Note: the PDK is modified. The flow below ran on ASAP7 with modified .lib files, in which the cells' delays, pin capacitances and power were randomly rescaled. The results are therefore not those of the original ASAP7. The other PDK files (.lef, .gds, wire RC) are unchanged.

[src/rtl/vga_frame_ctrl_if.sv]
// Board RAM read port between vga_frame_ctrl (master) and the playfield RAM (slave).
// Read data is expected exactly one clock after cell_addr/cell_rd.
interface vga_frame_ctrl_if;
    logic [7:0] cell_addr;
    logic       cell_rd;
    logic [2:0] cell_color;

    modport master (output cell_addr, output cell_rd, input  cell_color);
    modport slave  (input  cell_addr, input  cell_rd, output cell_color);
endinterface

[src/rtl/vga_frame_ctrl.sv]
// VGA timing generator and playfield pixel fetcher for the Tetris display.
// Optional macro VGA_GRID_LINES_EN draws a blue grid on the first row/column of every cell.
module vga_frame_ctrl #(
    parameter int CLK_DIV  = 2,
    parameter int H_ACTIVE = 640,
    parameter int H_FP     = 16,
    parameter int H_SYNC   = 96,
    parameter int H_BP     = 48,
    parameter int V_ACTIVE = 480,
    parameter int V_FP     = 10,
    parameter int V_SYNC   = 2,
    parameter int V_BP     = 33,
    parameter int PF_X0    = 240,
    parameter int PF_Y0    = 80,
    parameter int CELL_SH  = 4,
    parameter int PF_COLS  = 10,
    parameter int PF_ROWS  = 20
) (
    input  logic             clk,
    input  logic             reset,
    vga_frame_ctrl_if.master ram,
    output logic             R,
    output logic             G,
    output logic             B,
    output logic             hs,
    output logic             vs,
    output logic             frame_start,
    output logic             vblank
);

    localparam int DIV_W = (CLK_DIV > 1) ? $clog2(CLK_DIV) : 1;

    localparam logic [9:0] H_LAST    = 10'(H_ACTIVE + H_FP + H_SYNC + H_BP - 1);
    localparam logic [9:0] V_LAST    = 10'(V_ACTIVE + V_FP + V_SYNC + V_BP - 1);
    localparam logic [9:0] H_ACT_C   = 10'(H_ACTIVE);
    localparam logic [9:0] V_ACT_C   = 10'(V_ACTIVE);
    localparam logic [9:0] HS_START  = 10'(H_ACTIVE + H_FP);
    localparam logic [9:0] HS_END    = 10'(H_ACTIVE + H_FP + H_SYNC);
    localparam logic [9:0] VS_START  = 10'(V_ACTIVE + V_FP);
    localparam logic [9:0] VS_END    = 10'(V_ACTIVE + V_FP + V_SYNC);
    localparam logic [9:0] PF_X0_C   = 10'(PF_X0);
    localparam logic [9:0] PF_Y0_C   = 10'(PF_Y0);
    localparam logic [9:0] PF_X1_C   = 10'(PF_X0 + (PF_COLS << CELL_SH));
    localparam logic [9:0] PF_Y1_C   = 10'(PF_Y0 + (PF_ROWS << CELL_SH));
    localparam logic [7:0] PF_COLS_C = 8'(PF_COLS);

    // Stage 0: pixel divider and raster counters
    logic [DIV_W-1:0] div;
    logic [9:0]       h;
    logic [9:0]       v;
    logic             tick;

    assign tick = (div == DIV_W'(CLK_DIV - 1));

    // NOTE: sequential state uses non-blocking assignments so every register samples pre-edge values.
    always_ff @(posedge clk) begin
        if (reset) begin
            div <= '0;
            h   <= '0;
            v   <= '0;
        end else if (tick) begin
            div <= '0;
            if (h == H_LAST) begin
                h <= '0;
                v <= (v == V_LAST) ? '0 : v + 10'd1;
            end else begin
                h <= h + 10'd1;
            end
        end else begin
            div <= div + DIV_W'(1);
        end
    end

    // Raster decode feeding stage 1
    logic [9:0] pf_dx;
    logic [9:0] pf_dy;
    logic [7:0] row_c;
    logic [7:0] col_c;
    logic [7:0] addr_c;
    logic       in_pf_c;
    logic       active_c;

    assign pf_dx    = h - PF_X0_C;
    assign pf_dy    = v - PF_Y0_C;
    assign row_c    = 8'(pf_dy >> CELL_SH);
    assign col_c    = 8'(pf_dx >> CELL_SH);
    assign addr_c   = row_c * PF_COLS_C + col_c;
    assign in_pf_c  = (h >= PF_X0_C) && (h < PF_X1_C) && (v >= PF_Y0_C) && (v < PF_Y1_C);
    assign active_c = (h < H_ACT_C) && (v < V_ACT_C);

    logic s1_active, s1_in_pf, s1_hsync, s1_vsync;
    logic s2_active, s2_in_pf, s2_hsync, s2_vsync;

`ifdef VGA_GRID_LINES_EN
    logic grid_c;
    logic s1_grid, s2_grid;

    assign grid_c = in_pf_c && ((pf_dx[CELL_SH-1:0] == '0) || (pf_dy[CELL_SH-1:0] == '0));

    always_ff @(posedge clk) begin
        if (reset) begin
            s1_grid <= 1'b0;
            s2_grid <= 1'b0;
        end else begin
            s1_grid <= grid_c;
            s2_grid <= s1_grid;
        end
    end
`endif

    // Stage 1: RAM request plus flags; frame_start/vblank leave here for the game logic
    always_ff @(posedge clk) begin
        if (reset) begin
            ram.cell_addr <= '0;
            ram.cell_rd   <= 1'b0;
            s1_active     <= 1'b0;
            s1_in_pf      <= 1'b0;
            s1_hsync      <= 1'b0;
            s1_vsync      <= 1'b0;
            frame_start   <= 1'b0;
            vblank        <= 1'b0;
        end else begin
            ram.cell_rd <= in_pf_c;
            if (in_pf_c) begin
                ram.cell_addr <= addr_c;
            end
            s1_active   <= active_c;
            s1_in_pf    <= in_pf_c;
            s1_hsync    <= (h >= HS_START) && (h < HS_END);
            s1_vsync    <= (v >= VS_START) && (v < VS_END);
            frame_start <= tick && (h == '0) && (v == '0);
            vblank      <= (v >= V_ACT_C);
        end
    end

    // Stage 2: flags wait alongside the RAM read
    always_ff @(posedge clk) begin
        if (reset) begin
            s2_active <= 1'b0;
            s2_in_pf  <= 1'b0;
            s2_hsync  <= 1'b0;
            s2_vsync  <= 1'b0;
        end else begin
            s2_active <= s1_active;
            s2_in_pf  <= s1_in_pf;
            s2_hsync  <= s1_hsync;
            s2_vsync  <= s1_vsync;
        end
    end

    logic [2:0] pix_c;

    // NOTE: assign every combinational output a default first so no path infers a latch.
    always_comb begin
        pix_c = 3'b000;
        if (s2_active && s2_in_pf) begin
            pix_c = ram.cell_color;
`ifdef VGA_GRID_LINES_EN
            if (s2_grid) begin
                pix_c = 3'b001;
            end
`endif
        end
    end

    // Stage 3: pin registers; sync and colour share the same three-clock latency
    always_ff @(posedge clk) begin
        if (reset) begin
            R  <= 1'b0;
            G  <= 1'b0;
            B  <= 1'b0;
            hs <= 1'b1;
            vs <= 1'b1;
        end else begin
            {R, G, B} <= pix_c;
            hs        <= ~s2_hsync;
            vs        <= ~s2_vsync;
        end
    end

endmodule

[src/flat_wrapper.sv]
// flat-port wrapper written by rule: the top's interface ports become plain ports
module vga_frame_ctrl_flat 
#(
    parameter int CLK_DIV  = 2,
    parameter int H_ACTIVE = 640,
    parameter int H_FP     = 16,
    parameter int H_SYNC   = 96,
    parameter int H_BP     = 48,
    parameter int V_ACTIVE = 480,
    parameter int V_FP     = 10,
    parameter int V_SYNC   = 2,
    parameter int V_BP     = 33,
    parameter int PF_X0    = 240,
    parameter int PF_Y0    = 80,
    parameter int CELL_SH  = 4,
    parameter int PF_COLS  = 10,
    parameter int PF_ROWS  = 20
)
  (clk, reset, R, G, B, hs, vs, frame_start, vblank, ram_cell_addr, ram_cell_rd, ram_cell_color);
  vga_frame_ctrl_if ram_i ();
  input  logic clk;
  input  logic reset;
  output logic R;
  output logic G;
  output logic B;
  output logic hs;
  output logic vs;
  output logic frame_start;
  output logic vblank;
  output wire logic [$bits(ram_i.cell_addr)-1:0] ram_cell_addr;
  output wire logic [$bits(ram_i.cell_rd)-1:0] ram_cell_rd;
  input wire logic [$bits(ram_i.cell_color)-1:0] ram_cell_color;
  assign ram_cell_addr = ram_i.cell_addr;
  assign ram_cell_rd = ram_i.cell_rd;
  assign ram_i.cell_color = ram_cell_color;
  vga_frame_ctrl #(.CLK_DIV(CLK_DIV), .H_ACTIVE(H_ACTIVE), .H_FP(H_FP), .H_SYNC(H_SYNC), .H_BP(H_BP), .V_ACTIVE(V_ACTIVE), .V_FP(V_FP), .V_SYNC(V_SYNC), .V_BP(V_BP), .PF_X0(PF_X0), .PF_Y0(PF_Y0), .CELL_SH(CELL_SH), .PF_COLS(PF_COLS), .PF_ROWS(PF_ROWS)) u_core (.clk(clk), .reset(reset), .ram(ram_i), .R(R), .G(G), .B(B), .hs(hs), .vs(vs), .frame_start(frame_start), .vblank(vblank));
endmodule
[config.mk]
export PLATFORM = asap7
export DESIGN_NAME = vga_frame_ctrl_flat
export DESIGN_NICKNAME = d
export VERILOG_FILES = /design/src/rtl/vga_frame_ctrl_if.sv /design/src/rtl/vga_frame_ctrl.sv /design/src/flat_wrapper.sv
export SDC_FILE = /design/constraint.sdc
export NUM_CORES = 1
export LEC_CHECK = 0
export ABC_AREA = 0
export BUFFER_PORTS_ARGS = -buffer_cell BUFx2_ASAP7_75t_R
export CORE_AREA = 2 2 10.8 11
export CORNER = TC
export CTS_BUF_LIST = BUFx16f_ASAP7_75t_R
export DETAILED_ROUTE_END_ITERATION = 10
export DIE_AREA = 0 0 12.8 13
export HOLD_SLACK_MARGIN = 2.0
export PLACE_DENSITY = 0.68
export SLEW_MARGIN = 20
export SYNTH_ARGS = -nofsm -noshare
export SYNTH_HDL_FRONTEND = slang
export SYNTH_SLANG_ARGS = --single-unit
export TC_NLDM_LIB_FILES = /design/modified/asap7sc7p5t_AO_RVT_TT_nldm_211120.lib /design/modified/asap7sc7p5t_INVBUF_RVT_TT_nldm_220122.lib /design/modified/asap7sc7p5t_OA_RVT_TT_nldm_211120.lib /design/modified/asap7sc7p5t_SIMPLE_RVT_TT_nldm_211120.lib /design/modified/asap7sc7p5t_SEQ_RVT_TT_nldm_220123.lib
[constraint.sdc]
# times in ps, capacitances in fF
create_clock -name clk -period 380 [get_ports clk]
set_clock_uncertainty 15 [all_clocks]
set_input_delay 57 -clock clk [delete_from_list [all_inputs] [get_ports clk]]
set_output_delay 57 -clock clk [all_outputs]
set_load 1 [all_outputs]
[asap7_excerpts/config.mk]
# Some lines of asap7/config.mk
# The design's config.mk overrides what is set with ?=.
export DONT_USE_CELLS          = *x1p*_ASAP7* *xp*_ASAP7*
export DONT_USE_CELLS          += SDF* ICG*
export IO_PLACER_H             ?= M4
export IO_PLACER_V             ?= M5
export MIN_ROUTING_LAYER       ?= M2
export MIN_CLK_ROUTING_LAYER   ?= M4
export MAX_ROUTING_LAYER       ?= M7
[asap7_excerpts/tech.lef]
# Some lines of asap7/lef/asap7_tech_1x_201209.lef
LAYER M1
  TYPE ROUTING ;
  DIRECTION VERTICAL ;
  PITCH 0.036 ;
  WIDTH 0.018 ;
END M1
LAYER M2
  TYPE ROUTING ;
  DIRECTION HORIZONTAL ;
  WIDTH 0.018 ;
  PITCH 0.045 0.036 ;
END M2
LAYER M3
  TYPE ROUTING ;
  DIRECTION VERTICAL ;
  PITCH 0.036 ;
  WIDTH 0.018 ;
END M3
LAYER M4
  TYPE ROUTING ;
  DIRECTION HORIZONTAL ;
  PITCH 0.048 ;
  WIDTH 0.024 ;
END M4
LAYER M5
  TYPE ROUTING ;
  DIRECTION VERTICAL ;
  PITCH 0.048 ;
  WIDTH 0.024 ;
END M5
LAYER M6
  TYPE ROUTING ;
  DIRECTION HORIZONTAL ;
  PITCH 0.064 ;
  WIDTH 0.032 ;
END M6
LAYER M7
  TYPE ROUTING ;
  DIRECTION VERTICAL ;
  PITCH 0.064 ;
  WIDTH 0.032 ;
  TYPE ROUTING ;
  DIRECTION VERTICAL ;
END M7
# Some lines of asap7/lef/asap7sc7p5t_28_R_1x_220121a.lef
SITE asap7sc7p5t
  CLASS CORE ;
  SIZE 0.054 BY 0.270 ;
END asap7sc7p5t
[asap7_excerpts/setRC.tcl]
# Some lines of asap7/setRC.tcl
# kohm/um and fF/um, for estimates until the routed wires are extracted.
set_layer_rc -layer M2 -resistance 4.62311E-02 -capacitance 1.84542E-01
set_layer_rc -layer M3 -resistance 3.63251E-02 -capacitance 1.53955E-01
set_layer_rc -layer M4 -resistance 2.03083E-02 -capacitance 1.89434E-01
set_layer_rc -layer M5 -resistance 1.93005E-02 -capacitance 1.71593E-01
set_layer_rc -layer M6 -resistance 1.18619E-02 -capacitance 1.76146E-01
set_layer_rc -layer M7 -resistance 1.25311E-02 -capacitance 1.47030E-01
set_wire_rc -signal -resistance 3.23151E-02 -capacitance 1.73323E-01
set_wire_rc -clock -resistance 5.13971E-02 -capacitance 1.44549E-01
[asap7_excerpts/modified/cells.lib]
/* modified .lib: these are not the original PDK's values */
/* An excerpt, not the whole library; the values are the modified ones that the flow read. Cells:
   for some kinds of gate, the type with the most instances after synthesis of the first run. Some
   cells of the worst setup path after synthesis of the first run are included. Delay tables are
   given for some arcs of that path, cut to the rows and columns near its slews and loads. Of an
   arc's conditions, only those that set its delay on the path are kept. The other tables are
   samples, cut to their first index points. All files have the units and conditions of the first.
   Other cells, attributes and tables are omitted. */
/* /design/modified/asap7sc7p5t_AO_RVT_TT_nldm_211120.lib (modified) */
library (asap7sc7p5t_AO_RVT_TT_nldm_211120) {
  delay_model : table_lookup;
  capacitive_load_unit (1,ff);
  leakage_power_unit : "1pW";
  time_unit : "1ps";
  voltage_unit : "1V";
  nom_voltage : 0.7;
  lu_table_template (delay_template_7x7_x1) {
    variable_1 : input_net_transition;
    variable_2 : total_output_net_capacitance;
  }
  cell (AOI21x1_ASAP7_75t_R) {
    area : 0.11664;
    leakage_power () {
      value : 209.482;
    }
    pin (Y) {
      direction : output;
      function : "(!A1 * !B) + (!A2 * !B)";
      max_capacitance : 23.04;
      timing () {
        related_pin : "A1";
        timing_sense : negative_unate;
        timing_type : combinational;
        cell_rise (delay_template_7x7_x1) {
          index_1 ("5, 10");
          index_2 ("0.36, 0.72");
          values ( \
            "9.29311, 11.031", \
            "10.7116, 12.4331" \
          );
        }
      }
    }
    pin (A1) {
      direction : input;
      capacitance : 0.801014;
    }
    pin (A2) {
      direction : input;
      capacitance : 0.693568;
    }
    pin (B) {
      direction : input;
      capacitance : 0.816746;
    }
  }
}
/* /design/modified/asap7sc7p5t_INVBUF_RVT_TT_nldm_220122.lib (modified) */
library (asap7sc7p5t_INVBUF_RVT_TT_nldm_211120) {
  lu_table_template (delay_template_7x7_x1) {
    variable_1 : input_net_transition;
    variable_2 : total_output_net_capacitance;
  }
  cell (BUFx2_ASAP7_75t_R) {
    area : 0.0729;
    leakage_power () {
      value : 180.082;
    }
    pin (Y) {
      direction : output;
      function : "A";
      max_capacitance : 92.16;
      timing () {
        related_pin : "A";
        timing_sense : positive_unate;
        timing_type : combinational;
        cell_fall (delay_template_7x7_x1) {
          index_1 ("20, 40, 80");
          index_2 ("5.76, 11.52, 23.04");
          values ( \
            "19.5295, 25.4957, 37.0004", \
            "23.6105, 29.5383, 40.9918", \
            "29.3415, 35.3333, 46.8861" \
          );
        }
      }
    }
    pin (A) {
      direction : input;
      capacitance : 0.507565;
    }
  }
  cell (INVx1_ASAP7_75t_R) {
    area : 0.04374;
    leakage_power () {
      value : 59.3442;
    }
    pin (Y) {
      direction : output;
      function : "!A";
      max_capacitance : 46.08;
      timing () {
        related_pin : "A";
        timing_sense : negative_unate;
        timing_type : combinational;
        cell_rise (delay_template_7x7_x1) {
          index_1 ("10, 20, 40");
          index_2 ("0.72, 1.44, 2.88, 5.76");
          values ( \
            "7.04648, 9.40888, 14.0234, 23.2778", \
            "9.39049, 12.3676, 17.1433, 26.2906", \
            "12.7088, 16.7659, 22.8712, 32.3691" \
          );
        }
      }
    }
    pin (A) {
      direction : input;
      capacitance : 0.42775;
    }
  }
}
/* /design/modified/asap7sc7p5t_OA_RVT_TT_nldm_211120.lib (modified) */
library (asap7sc7p5t_OA_RVT_TT_nldm_211120) {
  lu_table_template (delay_template_7x7_x1) {
    variable_1 : input_net_transition;
    variable_2 : total_output_net_capacitance;
  }
  cell (OA211x2_ASAP7_75t_R) {
    area : 0.11664;
    leakage_power () {
      value : 348.581;
    }
    pin (Y) {
      direction : output;
      function : "(A1 * B * C) + (A2 * B * C)";
      max_capacitance : 92.16;
    }
    pin (A1) {
      direction : input;
      capacitance : 0.502735;
    }
    pin (A2) {
      direction : input;
      capacitance : 0.532415;
    }
    pin (B) {
      direction : input;
      capacitance : 0.405626;
    }
    pin (C) {
      direction : input;
      capacitance : 0.416588;
    }
  }
  cell (OA21x2_ASAP7_75t_R) {
    area : 0.10206;
    pin (Y) {
      direction : output;
      function : "(A1 * B) + (A2 * B)";
      max_capacitance : 92.16;
      timing () {
        related_pin : "A2";
        timing_sense : positive_unate;
        timing_type : combinational;
        cell_fall (delay_template_7x7_x1) {
          index_1 ("5, 10, 20");
          index_2 ("1.44, 2.88");
          values ( \
            "18.9997, 21.7623", \
            "20.0902, 22.8618", \
            "22.6107, 25.3813" \
          );
        }
      }
    }
    pin (A1) {
      direction : input;
      capacitance : 0.571325;
    }
    pin (A2) {
      direction : input;
      capacitance : 0.602438;
    }
    pin (B) {
      direction : input;
      capacitance : 0.589834;
    }
  }
}
/* /design/modified/asap7sc7p5t_SIMPLE_RVT_TT_nldm_211120.lib (modified) */
library (asap7sc7p5t_SIMPLE_RVT_TT_nldm_211120) {
  lu_table_template (delay_template_7x7_x1) {
    variable_1 : input_net_transition;
    variable_2 : total_output_net_capacitance;
  }
  power_lut_template (power_template_7x7_x1) {
    variable_1 : input_transition_time;
    variable_2 : total_output_net_capacitance;
  }
  cell (AND2x2_ASAP7_75t_R) {
    area : 0.08748;
    leakage_power () {
      value : 185.735;
    }
    pin (Y) {
      direction : output;
      function : "(A * B)";
      max_capacitance : 92.16;
      timing () {
        related_pin : "A";
        timing_sense : positive_unate;
        timing_type : combinational;
        cell_rise (delay_template_7x7_x1) {
          index_1 ("10, 20");
          index_2 ("1.44, 2.88");
          values ( \
            "20.6363, 24.2075", \
            "22.944, 26.5091" \
          );
        }
      }
      internal_power () {
        related_pin : "B";
        rise_power (power_template_7x7_x1) {
          index_1 ("5, 10, 20");
          index_2 ("1.44, 2.88");
          values ( \
            "0.176848, 0.184854", \
            "0.173432, 0.181351", \
            "0.167279, 0.171875" \
          );
        }
      }
    }
    pin (A) {
      direction : input;
      capacitance : 0.454326;
    }
    pin (B) {
      direction : input;
      capacitance : 0.494743;
    }
  }
  cell (FAx1_ASAP7_75t_R) {
    area : 0.20412;
    leakage_power () {
      value : 241.895;
    }
    pin (CON) {
      direction : output;
      function : "(!A * !B) + (!A * !CI) + (!B * !CI)";
      max_capacitance : 46.08;
      timing () {
        related_pin : "A";
        timing_sense : negative_unate;
        timing_type : combinational;
        when : "(!B * CI)";
        cell_fall (delay_template_7x7_x1) {
          index_1 ("10, 20");
          index_2 ("0.72, 1.44");
          values ( \
            "10.6794, 13.4627", \
            "12.3501, 15.1312" \
          );
        }
      }
    }
    pin (SN) {
      direction : output;
      function : "(A * B * !CI) + (A * !B * CI) + (!A * B * CI) + (!A * !B * !CI)";
      max_capacitance : 46.08;
    }
    pin (A) {
      direction : input;
      capacitance : 1.84523;
    }
    pin (B) {
      direction : input;
      capacitance : 2.01668;
    }
    pin (CI) {
      direction : input;
      capacitance : 1.5094;
    }
  }
  cell (NAND2x1_ASAP7_75t_R) {
    area : 0.08748;
    leakage_power () {
      value : 122.256;
    }
    pin (Y) {
      direction : output;
      function : "(!A) + (!B)";
      max_capacitance : 46.08;
      timing () {
        related_pin : "A";
        timing_sense : negative_unate;
        timing_type : combinational;
        cell_rise (delay_template_7x7_x1) {
          index_1 ("10, 20");
          index_2 ("1.44, 2.88, 5.76");
          values ( \
            "13.6386, 18.8246, 29.1477", \
            "16.879, 22.1293, 32.4518" \
          );
        }
      }
    }
    pin (A) {
      direction : input;
      capacitance : 0.693128;
    }
    pin (B) {
      direction : input;
      capacitance : 0.693232;
    }
  }
  cell (NOR2x1_ASAP7_75t_R) {
    area : 0.08748;
    leakage_power () {
      value : 153.457;
    }
    pin (Y) {
      direction : output;
      function : "(!A * !B)";
      max_capacitance : 46.08;
      timing () {
        related_pin : "A";
        timing_sense : negative_unate;
        timing_type : combinational;
        cell_rise (delay_template_7x7_x1) {
          index_1 ("5, 10");
          index_2 ("0.72, 1.44, 2.88");
          values ( \
            "10.3507, 13.4797, 19.6439", \
            "12.0276, 15.1813, 21.3775" \
          );
        }
      }
    }
    pin (A) {
      direction : input;
      capacitance : 0.89121;
    }
    pin (B) {
      direction : input;
      capacitance : 0.90529;
    }
  }
  cell (OR2x2_ASAP7_75t_R) {
    area : 0.08748;
    leakage_power () {
      value : 220.773;
    }
    pin (Y) {
      direction : output;
      function : "(A) + (B)";
      max_capacitance : 92.16;
      timing () {
        related_pin : "A";
        timing_sense : positive_unate;
        timing_type : combinational;
        cell_rise (delay_template_7x7_x1) {
          index_1 ("5, 10, 20");
          index_2 ("1.44, 2.88");
          values ( \
            "19.2508, 22.761", \
            "21.0864, 24.6132", \
            "24.59, 28.0713" \
          );
        }
      }
    }
    pin (A) {
      direction : input;
      capacitance : 0.456045;
    }
    pin (B) {
      direction : input;
      capacitance : 0.468688;
    }
  }
  cell (XNOR2x2_ASAP7_75t_R) {
    area : 0.16038;
    pin (Y) {
      direction : output;
      function : "(A * B) + (!A * !B)";
      max_capacitance : 92.16;
      timing () {
        related_pin : "B";
        timing_sense : negative_unate;
        timing_type : combinational;
        when : "!A";
        cell_fall (delay_template_7x7_x1) {
          index_1 ("10, 20, 40, 80");
          index_2 ("1.44, 2.88");
          values ( \
            "26.3537, 29.0329", \
            "28.2963, 30.9934", \
            "31.1997, 33.8933", \
            "35.3654, 38.0396" \
          );
        }
      }
    }
    pin (A) {
      direction : input;
      capacitance : 0.855936;
    }
    pin (B) {
      direction : input;
      capacitance : 0.827506;
    }
  }
  cell (XOR2x2_ASAP7_75t_R) {
    area : 0.16038;
    leakage_power () {
      value : 265.617;
    }
    pin (Y) {
      direction : output;
      function : "(A * !B) + (!A * B)";
      max_capacitance : 92.16;
      internal_power () {
        related_pin : "B";
        when : "!A";
        rise_power (power_template_7x7_x1) {
          index_1 ("5, 10");
          index_2 ("1.44, 2.88, 5.76");
          values ( \
            "0.116855, 0.120509, 0.125181", \
            "0.115201, 0.119057, 0.123794" \
          );
        }
      }
    }
    pin (A) {
      direction : input;
      capacitance : 0.810337;
    }
    pin (B) {
      direction : input;
      capacitance : 0.855387;
    }
  }
}
/* /design/modified/asap7sc7p5t_SEQ_RVT_TT_nldm_220123.lib (modified) */
library (asap7sc7p5t_SEQ_RVT_TT_nldm_220123) {
  lu_table_template (delay_template_7x7) {
    variable_1 : input_net_transition;
    variable_2 : total_output_net_capacitance;
  }
  power_lut_template (passive_power_template_7x1) {
    variable_1 : input_transition_time;
  }
  cell (DFFHQNx1_ASAP7_75t_R) {
    area : 0.2916;
    leakage_power () {
      value : 271.09;
    }
    pin (QN) {
      direction : output;
      function : "IQN";
      max_capacitance : 46.08;
      timing () {
        related_pin : "CLK";
        timing_sense : non_unate;
        timing_type : rising_edge;
        cell_fall (delay_template_7x7) {
          index_1 ("5, 10");
          index_2 ("0.72, 1.44, 2.88");
          values ( \
            "39.495, 44.0473, 51.2821", \
            "41.0077, 45.5589, 52.7943" \
          );
        }
      }
    }
    pin (CLK) {
      direction : input;
      capacitance : 0.389284;
      internal_power () {
        when : "(!D * !QN)";
        fall_power (passive_power_template_7x1) {
          index_1 ("5, 10, 20");
          values ( \
            "0.355779, 0.353651, 0.349994" \
          );
        }
      }
    }
    pin (D) {
      direction : input;
      capacitance : 0.458234;
    }
    ff (IQN,IQNN) {
      clocked_on : "CLK";
      next_state : "!D";
    }
  }
}
# results with the modified .lib
Yosys cells after proc, flatten, opt, wreduce, memory -nomap -nowiden
Index checks and enable logic that the tools add are counted.

operators by class
  add/sub/neg operators = 6
  multiply operators = 1
  $lt $le $gt $ge = 11
  equal/unequal tests = 2
  mux-type cells = 2
  bitwise logic cells = 3
  reductions and logical operators = 14

operators with widths
  kind                   number
  $lt 10x9->1 const B    4
  $add 10x1->10 const B  2
  $eq 10x10->1 const B   2
  $ge 10x9->1 const B    2
  $logic_not 10->1       2
  $lt 10x10->1 const B   2
  $mux 10                2
  $ge 10x10->1 const B   1
  $ge 10x7->1 const B    1
  $ge 10x8->1 const B    1
  $sub 10x7->10 const B  1
  $sub 10x8->10 const B  1
  $logic_and 1x1->1      9
  $add 8x6->8            1
  $mul 6x3->7 const B    1
  $reduce_or 2->1        2
  $not 1->1              3
  $reduce_and 2->1       1
  $add 1x1->1 const B    1

word-level totals
  flip-flop bits (word level) = 44
  bits of input ports = 5
  output and inout bits = 16
  word-level logic and storage cells = 58

Depth between registers and ports, before layout
Gate-level depths: netlist of the first run.

  depth in word-level cells = 4
  depth in mapped cells = 13
  depth with buffers taken out = 12

Worst setup path before layout of the first run
Ideal clock, no wire load.

  kind = reg-to-reg
  start = reg u_core.v[4]
  end = reg u_core.ram.cell_addr[7] (netlist name)
  setup time = 14.5 ps
  arrival = 297.3 ps
  data required time = 350.5 ps
  slack = 53.3 ps
  stages on the path, launching flop included = 14
  buffers on the path = 1
  clock period less this slack = 326.7 ps
  cell sequence = DFFHQNx1 -> BUFx2 -> NAND2x1 -> XNOR2x2 -> OA21x2 -> XOR2x2 -> FAx1 -> INVx1 -> FAx1 -> INVx1 -> AND2x2 -> XNOR2x2 -> XOR2x2 -> OA211x2

between the ends
  cells in the longest elaborated chain, start to end = 3
  elaborated cells on any way between the ends = 7
  classes of those cells = 2 x add/sub; 1 x mul; 2 x order compare; 2 x reduce/logical

RTL lines
  what                                              RTL line                                    source
  start: declaration                                vga_frame_ctrl.sv:50                        logic [9:0] v;
  start signal: assignment                          vga_frame_ctrl.sv:65                        v <= (v == V_LAST) ? '0 : v + 10'd1;
  $sub 10x7->10 or $ge 10x7->1 (tied branches)      vga_frame_ctrl.sv:84, vga_frame_ctrl.sv:88
  $mul 6x3->7 or $logic_and 1x1->1 (tied branches)  vga_frame_ctrl.sv:87, vga_frame_ctrl.sv:88
  $add 8x6->8 or $logic_and 1x1->1 (tied branches)  vga_frame_ctrl.sv:87, vga_frame_ctrl.sv:88

Several ways; a longest one is shown, not always the timed one.
A chain may end at the register's enable or synchronous reset.

Worst setup path after layout of the first run
  start = reg u_core.v[4]
  end = reg u_core.ram.cell_addr[7] (netlist name)

between the ends
  cells in the longest elaborated chain, start to end = 3
  elaborated cells on any way between the ends = 7
  classes of those cells = 2 x add/sub; 1 x mul; 2 x order compare; 2 x reduce/logical

RTL lines
  what                                              RTL line
  $sub 10x7->10 or $ge 10x7->1 (tied branches)      vga_frame_ctrl.sv:84, vga_frame_ctrl.sv:88
  $mul 6x3->7 or $logic_and 1x1->1 (tied branches)  vga_frame_ctrl.sv:87, vga_frame_ctrl.sv:88
  $add 8x6->8 or $logic_and 1x1->1 (tied branches)  vga_frame_ctrl.sv:87, vga_frame_ctrl.sv:88

Several ways; a longest one is shown, not always the timed one.

The excerpt's cells in the synthesized netlist of the first run
cells by type
  cell type                      number  total area (sq um)
  DFFHQNx1                       44      12.830
  INVx1                          34      1.487
  AND2x2                         18      1.575
  NAND2x1                        18      1.575
  BUFx2                          14      1.021
  XOR2x2                         12      1.925
  XNOR2x2                        10      1.604
  NOR2x1                         10      0.875
  OA211x2                        9       1.050
  OR2x2                          7       0.612
  FAx1                           6       1.225
  AOI21x1                        4       0.467
  OA21x2                         4       0.408
  types not in the excerpt (20)  64      6.794
  all cells                      254     33.447

Slew, load and delay along the worst setup path after synthesis of the first run
Ideal clock, no wire load.

start of the path
  kind = reg-to-reg
  launch clock arrival = 0.0 ps

arcs
  cell type  timing arc  edges         input transition (ps)  load capacitance (fF)  arc delay (ps)  output arrival (ps)
  DFFHQNx1   CLK -> QN   rise -> fall  0.0                    1.46                   42.6            42.6
  BUFx2      A -> Y      fall -> fall  21.8                   6.14                   20.3            62.9
  NAND2x1    A -> Y      fall -> rise  15.3                   2.33                   18.6            81.5
  XNOR2x2    B -> Y      rise -> fall  25.2                   0.60                   27.5            109.0
  OA21x2     A2 -> Y     fall -> fall  6.8                    0.85                   18.3            127.2
  XOR2x2     B -> Y      fall -> fall  7.5                    2.02                   21.0            148.3
  FAx1       B -> CON    fall -> rise  10.3                   1.51                   18.8            167.1
  FAx1       CON -> SN   rise -> fall  30.6                   0.43                   9.6             176.7
  INVx1      A -> Y      fall -> rise  13.7                   1.84                   11.8            188.5
  FAx1       A -> CON    rise -> fall  15.9                   0.43                   10.5            199.0
  INVx1      A -> Y      fall -> rise  15.6                   1.31                   10.6            209.6
  AND2x2     A -> Y      rise -> rise  12.8                   1.32                   21.0            230.6
  XNOR2x2    B -> Y      rise -> fall  11.9                   0.81                   25.5            256.1
  XOR2x2     A -> Y      fall -> rise  7.3                    0.53                   22.6            278.7
  OA211x2    A2 -> Y     rise -> rise  6.6                    0.46                   18.6            297.3

at the end point
  arrival = 297.3 ps
  data required time = 350.5 ps
  slack = 53.3 ps

# results with the modified .lib
==> results of run 1 <==
## cell families after synthesis
logic type | after synthesis | synth area share
AOI/OAI and AO/OA | 31 | 0.1055
xor gates and xnor gates | 23 | 0.1107
DFF | 44 | 0.3836
adders and majority gates | 6 | 0.03662
and+or+nand+nor | 100 | 0.2816
buffers and inverters | 50 | 0.08195
## final cells by class
class / instances / area (um2) / share of cell area
inverter: 34 / 1.487 / 0.03871
sequential: 44 / 12.83 / 0.3340
timing repair buffer: 29 / 2.245 / 0.05844
clock inverter: 3 / 0.5103 / 0.01328
tap: 64 / 1.866 / 0.04858
multi-input combinational: 160 / 17.88 / 0.4653
clock buffer: 5 / 1.604 / 0.04175
## Yosys cell counts (2+ instances only)
cell type   n
NOR3x1      2
DFFHQNx1   44
OR5x1       5
BUFx2      14
OR2x2       7
AND4x1      5
AO21x1      4
OA21x2      4
NOR2x1     10
FAx1        6
OR3x1       7
XNOR2x2    10
INVx1      34
AND2x2     18
NAND2x1    18
OAI21x1     7
AND3x1     16
OR4x1       6
XOR2x2     12
AOI21x1     4
OA211x2     9
## metrics by stage
stage	worst slack, ps	cell area [um2]
finish	43.61	38.42
global route	34.00	38.42
CTS	43.90	38.42
detailed placement	43.63	36.30
global placement	48.76	36.30
floorplan	53.27	33.45
## where the power goes
| group | switching (mW) | internal, mW |
|---|---|---|
| sequential | 0.00129 | 0.0875 |
| clock | 0.0516 | 0.0572 |
| combinational | 0.00333 | 0.00293 |
## layer usage
metal  vias to the layer above  wire length, um  track usage
M7                           -                0            0
M6                           0                0            0
M5                           0               11      0.01287
M4                          13               38      0.01690
M3                          54              237      0.07235
M2                        1109              217      0.08945
M1                         853                -            -
## final timing paths
kind	from	endpoint	slack, ps
hold / removal	u_core.s1_active	u_core.s2_active	27
setup reg to reg	u_core.v[4]	u_core.ram.cell_addr[7]	44
setup / recovery	u_core.v[4]	u_core.ram.cell_addr[7]	44
hold reg to reg	u_core.s1_active	u_core.s2_active	27
## critical path, delay by kind of cell (launching register included)
kind / cells / cell delay, ps
AND/OR/NAND/NOR: 2 / 57
adder cells (fa/ha/maj): 2 / 57
flip-flops: 1 / 58
XOR/XNOR: 4 / 98
AO/OA/AOI/OAI: 2 / 37
==> metrics, run 1 <==
CTS HTree Levels 2; Routed WL 504 um; Clock Tree Root BUFx16f; dpl cells between 300 and 400; final worst path period need between 300 and 400 ps; total CTS buffers 5; Final Hold Fails 0; worst r2r path cells 10; Clock Path Buffers 2; Initial Util 0.4425; worst hold slack 27.19 ps; slew margin rel. 0.7591; final slew viol count 0; setup TNS 0 ps; largest net degree at the start of global routing 24; Routed wire per std cell 1.487 um; pwr/cell area approximately 5300 mW/mm2; HP Class flop to flop; Vias/cell 5.985; #FFs+latches synth 44; slowest stage delay, CP 58 ps; Regs by FF count u_core.h (10), u_core.v (10), u_core.ram.cell_addr (8); RePlAce Congestion 0.5448; CP cell instances NAND2x1, XNOR2x2, OA21x2, XOR2x2, FAx1, FAx1, AND2x2, XNOR2x2, XOR2x2, OA211x2; max-cap violations 0; Mapped Area 33.45 um2; maximum fanout along the worst path 7; syn_nets 265; dpl hpwl 381.8 um; final layout net count 285; post-synth top area cell DFFHQNx1; Setup Crit Path Kind flop to flop; DR pass1 iterations 3; Hold Path Stages 1; GRT Total Usage 0.03924; Worst Tran Pin Value 77.09 ps; Worst-path clk slew between 6 and 7 ps; vias 2029; Worst EP required 376 ps; Die W 12.80 um; maximum clock rate 2973 MHz; PostCTS Resize Cnt 0; Area Overhead vs Synth 14.86%; initial drt markers 79; dominant synthesized flop cell DFFHQNx1; Synth area leaders DFFHQNx1 38%, XOR2x2 5.8%, XNOR2x2 4.8%, AND2x2 4.7%, NAND2x1 4.7%; postcts setup bufs 0; first-pass GRT wire length 864 um; commonest non-fill, non-tap cells in the layout 44 x DFFHQNx1, 34 x INVx1, 20 x BUFx2; latest clock arrival within the worst-skew pair approximately 25 ps; Die ar. about 170 um2; layout cell share with drive strength beyond 1 0.3745; Syn Inst Count 254; Peak VDD IR 1.789 mV; fill cell count between 300 and 400; post-route non-filler standard cell count 339; core area 75.58 um2; CTS tree done; Total Power slightly above 200 uW; post-synth top area share 0.3836; Distinct cells, synth 33; most common cell after layout, fill and taps aside DFFHQNx1; utilization after layout 0.5083; Final Cycle Share 0.8852; cts hold-fix bufs 0; RSZ-0062 raised after global routing no; CP Capture Type flop; Ant. Diodes 0; Congestion Overflow GR 0; sequential fraction of the synthesis area 0.3836; Die Y 13 um; Worst Setup Start Kind flop; Cell Rows 32; PortBufs 20; Remaining DRCs 0; synth warn 1; Post-DRT Antenna Nets 0; Crit path arrival time 333 ps; syn avg cell area between 0.1 and 0.15 um2; Leak 52.48 nW; outcome complete, no violations; clk sinks 44; async set-reset flop share out of synthesis 0; I/O Pins 21; Setup-failing EPs final 0; vias in the first global route just under 2k; Slowest-stage cell, CP DFFHQNx1
Note: power is estimated with default switching activity, not from simulation.
==> inputs of run 2 (changes only) <==
Settings changed: PLACE_DENSITY 0.68 to 0.71.
Clock period 380 ps to 290 ps, I/O delays scaled along.
# results with the modified .lib
==> run 2 against run 1 <==
Effect of this change: the run now ends with setup timing unresolved; routed wire length up 9.3%; largest power group unchanged; combinational power up 62%; register-to-register slack got worse by 63 ps; first-iteration DRC count down 35%.
==> metrics, run 2 (synthesized netlist as in run 1, its figures left out) <==
switching fraction of total power 0.2765; GR Util M3 0.08538; dpl hpwl 424.2 um; Die ar. 166.4 um2; CTS tree done; pwr/cell area 6546 mW/mm2; maximum clock rate 3236 MHz; most common cell after layout, fill and taps aside DFFHQNx1; Design Area, Final a little over 40 um2; slew margin rel. 0.8277; Total Power ~270 uW; total CTS buffers 5; Reg power frac 0.429; layout cell share with drive strength beyond 1 0.4444; Initial Util 0.4425; setup TNS -32.76 ps; GRT busiest layer M2; core area ~76 um2; vias in the first global route 2082; Setup-failing EPs final 2; CP Capture Point u_core.ram.cell_addr[7]; latest clock arrival within the worst-skew pair 24 ps; utilization after layout 0.5442; Final Hold Fails 0; final worst path period need 309.0 ps; DR pass1 iterations 2; Crit path arrival time 306 ps; Cell Rows 32; Die W 12.80 um; PostCTS Resize Cnt 0; HP Class primary input to flop; vias 2194; Clock Tree Root BUFx16f; final slew viol count 0; Leak slightly above 60 nW; post-route non-filler standard cell count 370; Post-DRT Antenna Nets 0; initial drt markers about 50; Regs by FF count u_core.h (10), u_core.v (10), u_core.ram.cell_addr (8); Worst-path clk slew 7 ps; GRT Total Usage 0.04203; Psw 74.45 uW; RSZ-0062 raised after global routing yes; first-pass GRT wire length 934 um; CP Capture Type flop; final worst slack -19.05 ps; Worst Setup Start Kind flop; Final Cycle Share 1.066; combinational power share 0.038; commonest non-fill, non-tap cells in the layout 44 x DFFHQNx1, 38 x BUFx3, 34 x INVx1; Vias/cell 5.930; failing checks setup timing; Routed wire per std cell 1.489 um; max-cap violations 0; worst r2r path cells 13; GR Util M4 0.01356; R2R Path End u_core.ram.cell_addr[7]; M3 wire length between 200 and 300 um; Ant. Diodes 0; Clock Path Buffers 2; R2R Setup Slk -19 ps; Die Y 13 um; WL M4 40 um; crit path from u_core.v[5]; final layout net count 316; I/O Pins 21; WL M2 228 um; worst hold slack 21.47 ps; Worst Tran Pin Value 55.14 ps; Area Overhead vs Synth 22.97%; M2 Use GR 0.09405; largest net degree at the start of global routing 24; RePlAce Congestion 0.5679; dpl ws -28.07 ps; Clk pwr share 0.533; worst r2r src u_core.v[5]; Area after DPL slightly below 40 um2; maximum fanout along the worst path 4; clk sinks 44; outcome complete, but fails checks; dpl cells 358; Setup Crit Path Kind flop to flop; CTS HTree Levels 2; Int Pwr 194.7 uW; Peak VDD IR approximately 2.7 mV; Routed WL 551 um; Congestion Overflow GR 0; PortBufs 20; cts hold-fix bufs 0; Remaining DRCs 0; Worst EP required 286 ps
## run 2: cell count changes in the layout (fill, tap and decap cells not counted), sizes merged
cell	before	now
BUF	34	65
CKINVDC	1	0
INV	36	37
## run 2: repair_timing
| action | in CTS | in global routing |
|---|---|---|
| setup endpoints to repair | 2 | 2 |
| pin swaps | 4 | 3 |
| setup buffers | 3 | 2 |
| cloned | 0 | 0 |
## run 2: layout make-up
cell class | count | area [um2]
tap | 64 | 1.866
inverter | 34 | 1.487
fill | 407 | 34.45
sequential | 44 | 12.83
clock buffer | 5 | 1.604
clock inverter | 3 | 0.3208
multi-input combinational | 160 | 17.95
timing repair buffer | 60 | 5.074
## run 2: power by group through the flow
| stage | Sequential, mW | Combinational (mW) | Clock (mW) |
|---|---|---|---|
| 6_report | 0.115 | 0.0102 | 0.144 |
| 3_5_place_dp | 0.117 | 0.0103 | 0 |
| 3_3_place_gp | 0.117 | 0.0102 | 0 |
| 4_1_cts | 0.116 | 0.0103 | 0.145 |
| 5_1_grt | 0.115 | 0.0109 | 0.152 |
| 2_1_floorplan | 0.118 | 0.00666 | 0 |
## run 2: critical path, cell delays in order (launching register included)
cell	delay, ps
DFFHQNx1	40
BUFx3	14
NAND2x2	11
XNOR2x2	26
OA21x2	19
XOR2x2	20
FAx1	28
INVx1	12
FAx1	11
INVx1	10
AND2x2	21
XNOR2x2	26
XOR2x2	23
OA211x2	19
## run 2: worst min-delay path by stage
stage | startpoint | endpoint | slack [ps] | cells past startpoint
after CTS | ram_cell_color[0] | u_core.B | 21 | 2
after floorplan | u_core.s1_active | u_core.s2_active | 28 | 1
after detailed placement | u_core.s1_vsync | u_core.s2_vsync | 29 | 1
final | ram_cell_color[0] | u_core.B | 21 | 2
after global routing | ram_cell_color[1] | u_core.G | 20 | 2
after global placement | u_core.s1_vsync | u_core.s2_vsync | 28 | 1
## run 2: metal layers
layer | vias to the layer above | part of all wire
M3 | 81 | 0.50
M4 | 9 | 0.073
M5 | 0 | 0.013
M1 | 915 | -
M6 | 0 | 0
M2 | 1189 | 0.41
M7 | - | 0
==> inputs of run 3 (changes only) <==
Settings changed: ABC_AREA 0 to 1, CORE_AREA 2 2 10.8 11 to 2 2 11.5 11.7, DIE_AREA 0 0 12.8 13 to 0 0 13.5 13.7.
# results with the modified .lib
==> run 3 against run 2 <==
Effect of this change: the flow still finishes with violations (setup timing); final cell count grew 24%; sequential share of layout area shrank 4.5 points; first-iteration DRC count shrank 7.8%; cell area grew 17%; critical endpoint unchanged; largest cell class unchanged.
==> metrics, run 3 <==
Final Hold Fails 0; Synth area leaders DFFHQNx1 32%, NAND2x1 12%, INVx1 7.4%, OAI21x1 7.4%, XOR2x2 6.5%; total CTS buffers 5; Distinct cells, synth 29; RSZ-0062 raised after global routing yes; fill cell count 433; Peak VDD IR slightly above 2 mV; final slew viol count 0; Setup-failing EPs final 1; Mapped Area 39.67 um2; WL M4 41 um; WL M2 between 200 and 300 um; synth warn 1; commonest non-fill, non-tap cells in the layout 65 x INVx1, 52 x NAND2x1, 43 x BUFx3, 43 x DFFHQNx1, 25 x OAI21x1; outcome complete, but fails checks; most common cell after layout, fill and taps aside INVx1; Routed WL 667 um; worst r2r path cells 18; PortBufs 20; Hold Path Stages 4; first-pass GRT wire length approximately 1100 um; Area after DPL about 45 um2; vias between 2k and 3k; dpl cells ~440; #FFs+latches synth 44; Buf/Inv on CP 6; largest net degree at the start of global routing 21; Final Cycle Share 1.061; multi-input logic area 22.28 um2; Regs by FF count u_core.h (10), u_core.v (10), u_core.ram.cell_addr (8); HP Class primary input to flop; latest clock arrival within the worst-skew pair 25 ps; Worst-path clk slew 7 ps; Clock Path Buffers 2; Die Y 13.70 um; syn avg cell area 0.1206 um2; cts hold-fix bufs 0; vias in the first global route 2480; Worst Tran Pin Value 88.33 ps; Congestion Overflow GR 0; CTS HTree Levels 2; DR pass1 iterations 4; Area Overhead vs Synth 21.35%; Cell Rows 35; Crit path depth 18; maximum clock rate about 3300 MHz; failing checks setup timing; CP Capture Type flop; slew margin rel. 0.7240; maximum fanout along the worst path 4; layout cell share with drive strength beyond 1 0.3041; syn_nets 340; Design Area, Final 48.14 um2; CTS tree done; Clock Tree Root BUFx16f; max-cap violations 0; Routed wire per std cell 1.456 um; Remaining DRCs 0; Worst EP required 290 ps; dpl hpwl 515.7 um; Initial Util 0.4468; async set-reset flop share out of synthesis 0; initial drt markers 47; Ant. Diodes 0; GRT Total Usage 0.04482; final layout net count 398; Syn Inst Count 329; Post-DRT Antenna Nets 0; CP cell instances BUFx3, NAND2x2, NAND2x2, BUFx3, AND3x1, AO21x1, FAx1, INVx1, FAx1, FAx1, INVx1, NAND2x1, INVx1, OAI21x1, NAND2x1, OAI21x1, OAI21x1, INVx2; I/O Pins 21; Crit path max-delay family simple AND/OR/NAND/NOR gates; FF/Latch Area 12.85 um2; final worst path period need 307.6 ps; Die ar. 185.0 um2; Leak 68.30 nW; core area 88.79 um2; synth cell count leaders 67 x INVx1, 54 x NAND2x1, 44 x DFFHQNx1; Worst Setup Start Kind flop; Slowest-stage cell, CP DFFHQNx1; pwr/cell area 5577 mW/mm2; M3 wire length 353 um; dominant synthesized flop cell DFFHQNx1; final worst slack -17.62 ps; most frequent cell after synthesis INVx1; sequential fraction of the synthesis area 0.3234; utilization after layout 0.5422; Crit path arrival time 308 ps; slowest stage delay, CP 49 ps; post-route non-filler standard cell count 458; post-synth top area share 0.3234; Die W 13.50 um; Vias/cell 5.683; post-synth top area cell DFFHQNx1; clk sinks 44; Setup Crit Path Kind flop to flop; RePlAce Congestion 0.5761
run 3: cell types whose count changed in the layout (fill, tap and decap cells not counted), moves of 11 or more:
cell and change:
AOI21x1 +14, OAI21x1 +18, NAND3x1 +11, AND2x2 -15, NAND2x1 +35, INVx1 +31
run 3: metal layers:
layer	track usage	up-vias	share of wire
M6	0	0	0
M3	0.09737	93	0.53
M1	-	1104	-
M5	0.007059	0	0.013
M4	0.01465	20	0.061
M7	0	-	0
M2	0.09612	1386	0.39
run 3: layout make-up:
class / instances / area share
Clock inverter: 3 / 0.01060
Inverter: 76 / 0.07268
Sequential cell: 44 / 0.2668
Timing Repair Buffer: 64 / 0.1114
Tap cell: 70 / 0.04240
Multi-Input combinational cell: 196 / 0.4627
Clock buffer: 5 / 0.03331
run 3: stage by stage:
stage          power (mW)  setup slack [ps]  TNS, ps  hold slack, ps
6_report           0.2685            -17.62   -17.62           23.63
5_1_grt            0.2768            -34.40   -37.87           25.58
4_1_cts            0.2713            -18.59   -18.59           24.23
3_5_place_dp       0.1273            -21.04   -21.04           29.35
3_3_place_gp       0.1272            -12.02   -12.02           28.54
2_1_floorplan      0.1256            -26.52   -30.23           27.97
run 3: worst reg2reg max path: cells and delay by family, from the launching register on:
family	cells	stage delay [ps]
AND/OR/NAND/NOR	5	72
buffers and inverters	6	63
AO/OA/AOI/OAI	4	54
flip-flops	1	49
adder cells (fa/ha/maj)	3	46
run 3: where the power goes:
part / leakage (nW) / switching (mW) / internal [mW]
Sequential: 11.4 / 0.00135 / 0.114
Combinational: 53.0 / 0.00676 / 0.00286
Clock: 3.81 / 0.0679 / 0.0750
run 3: kinds of logic after synthesis:
group,share of synthesized area
simple gates,0.3072
flops,0.3234
compound gates,0.1437
buf+inv,0.1180
xor+xnor,0.07681
fa+ha+maj,0.03087
run 3: final timing paths:
path / start / endpoint / slack [ps]
worst min-delay path: ram_cell_color[2] / u_core.R / 24
worst max-delay path: u_core.v[5] / u_core.ram.cell_addr[7] / -18
worst min register to register: u_core.s1_active / u_core.s2_active / 29
worst max register to register: u_core.v[5] / u_core.ram.cell_addr[7] / -18
run 3: repair_timing:
item | CTS | global route
setup buffers | 5 | 4
pin swaps | 7 | 9
endpoints found under the setup margin | 2 | 2
resized for setup | 1 | 1
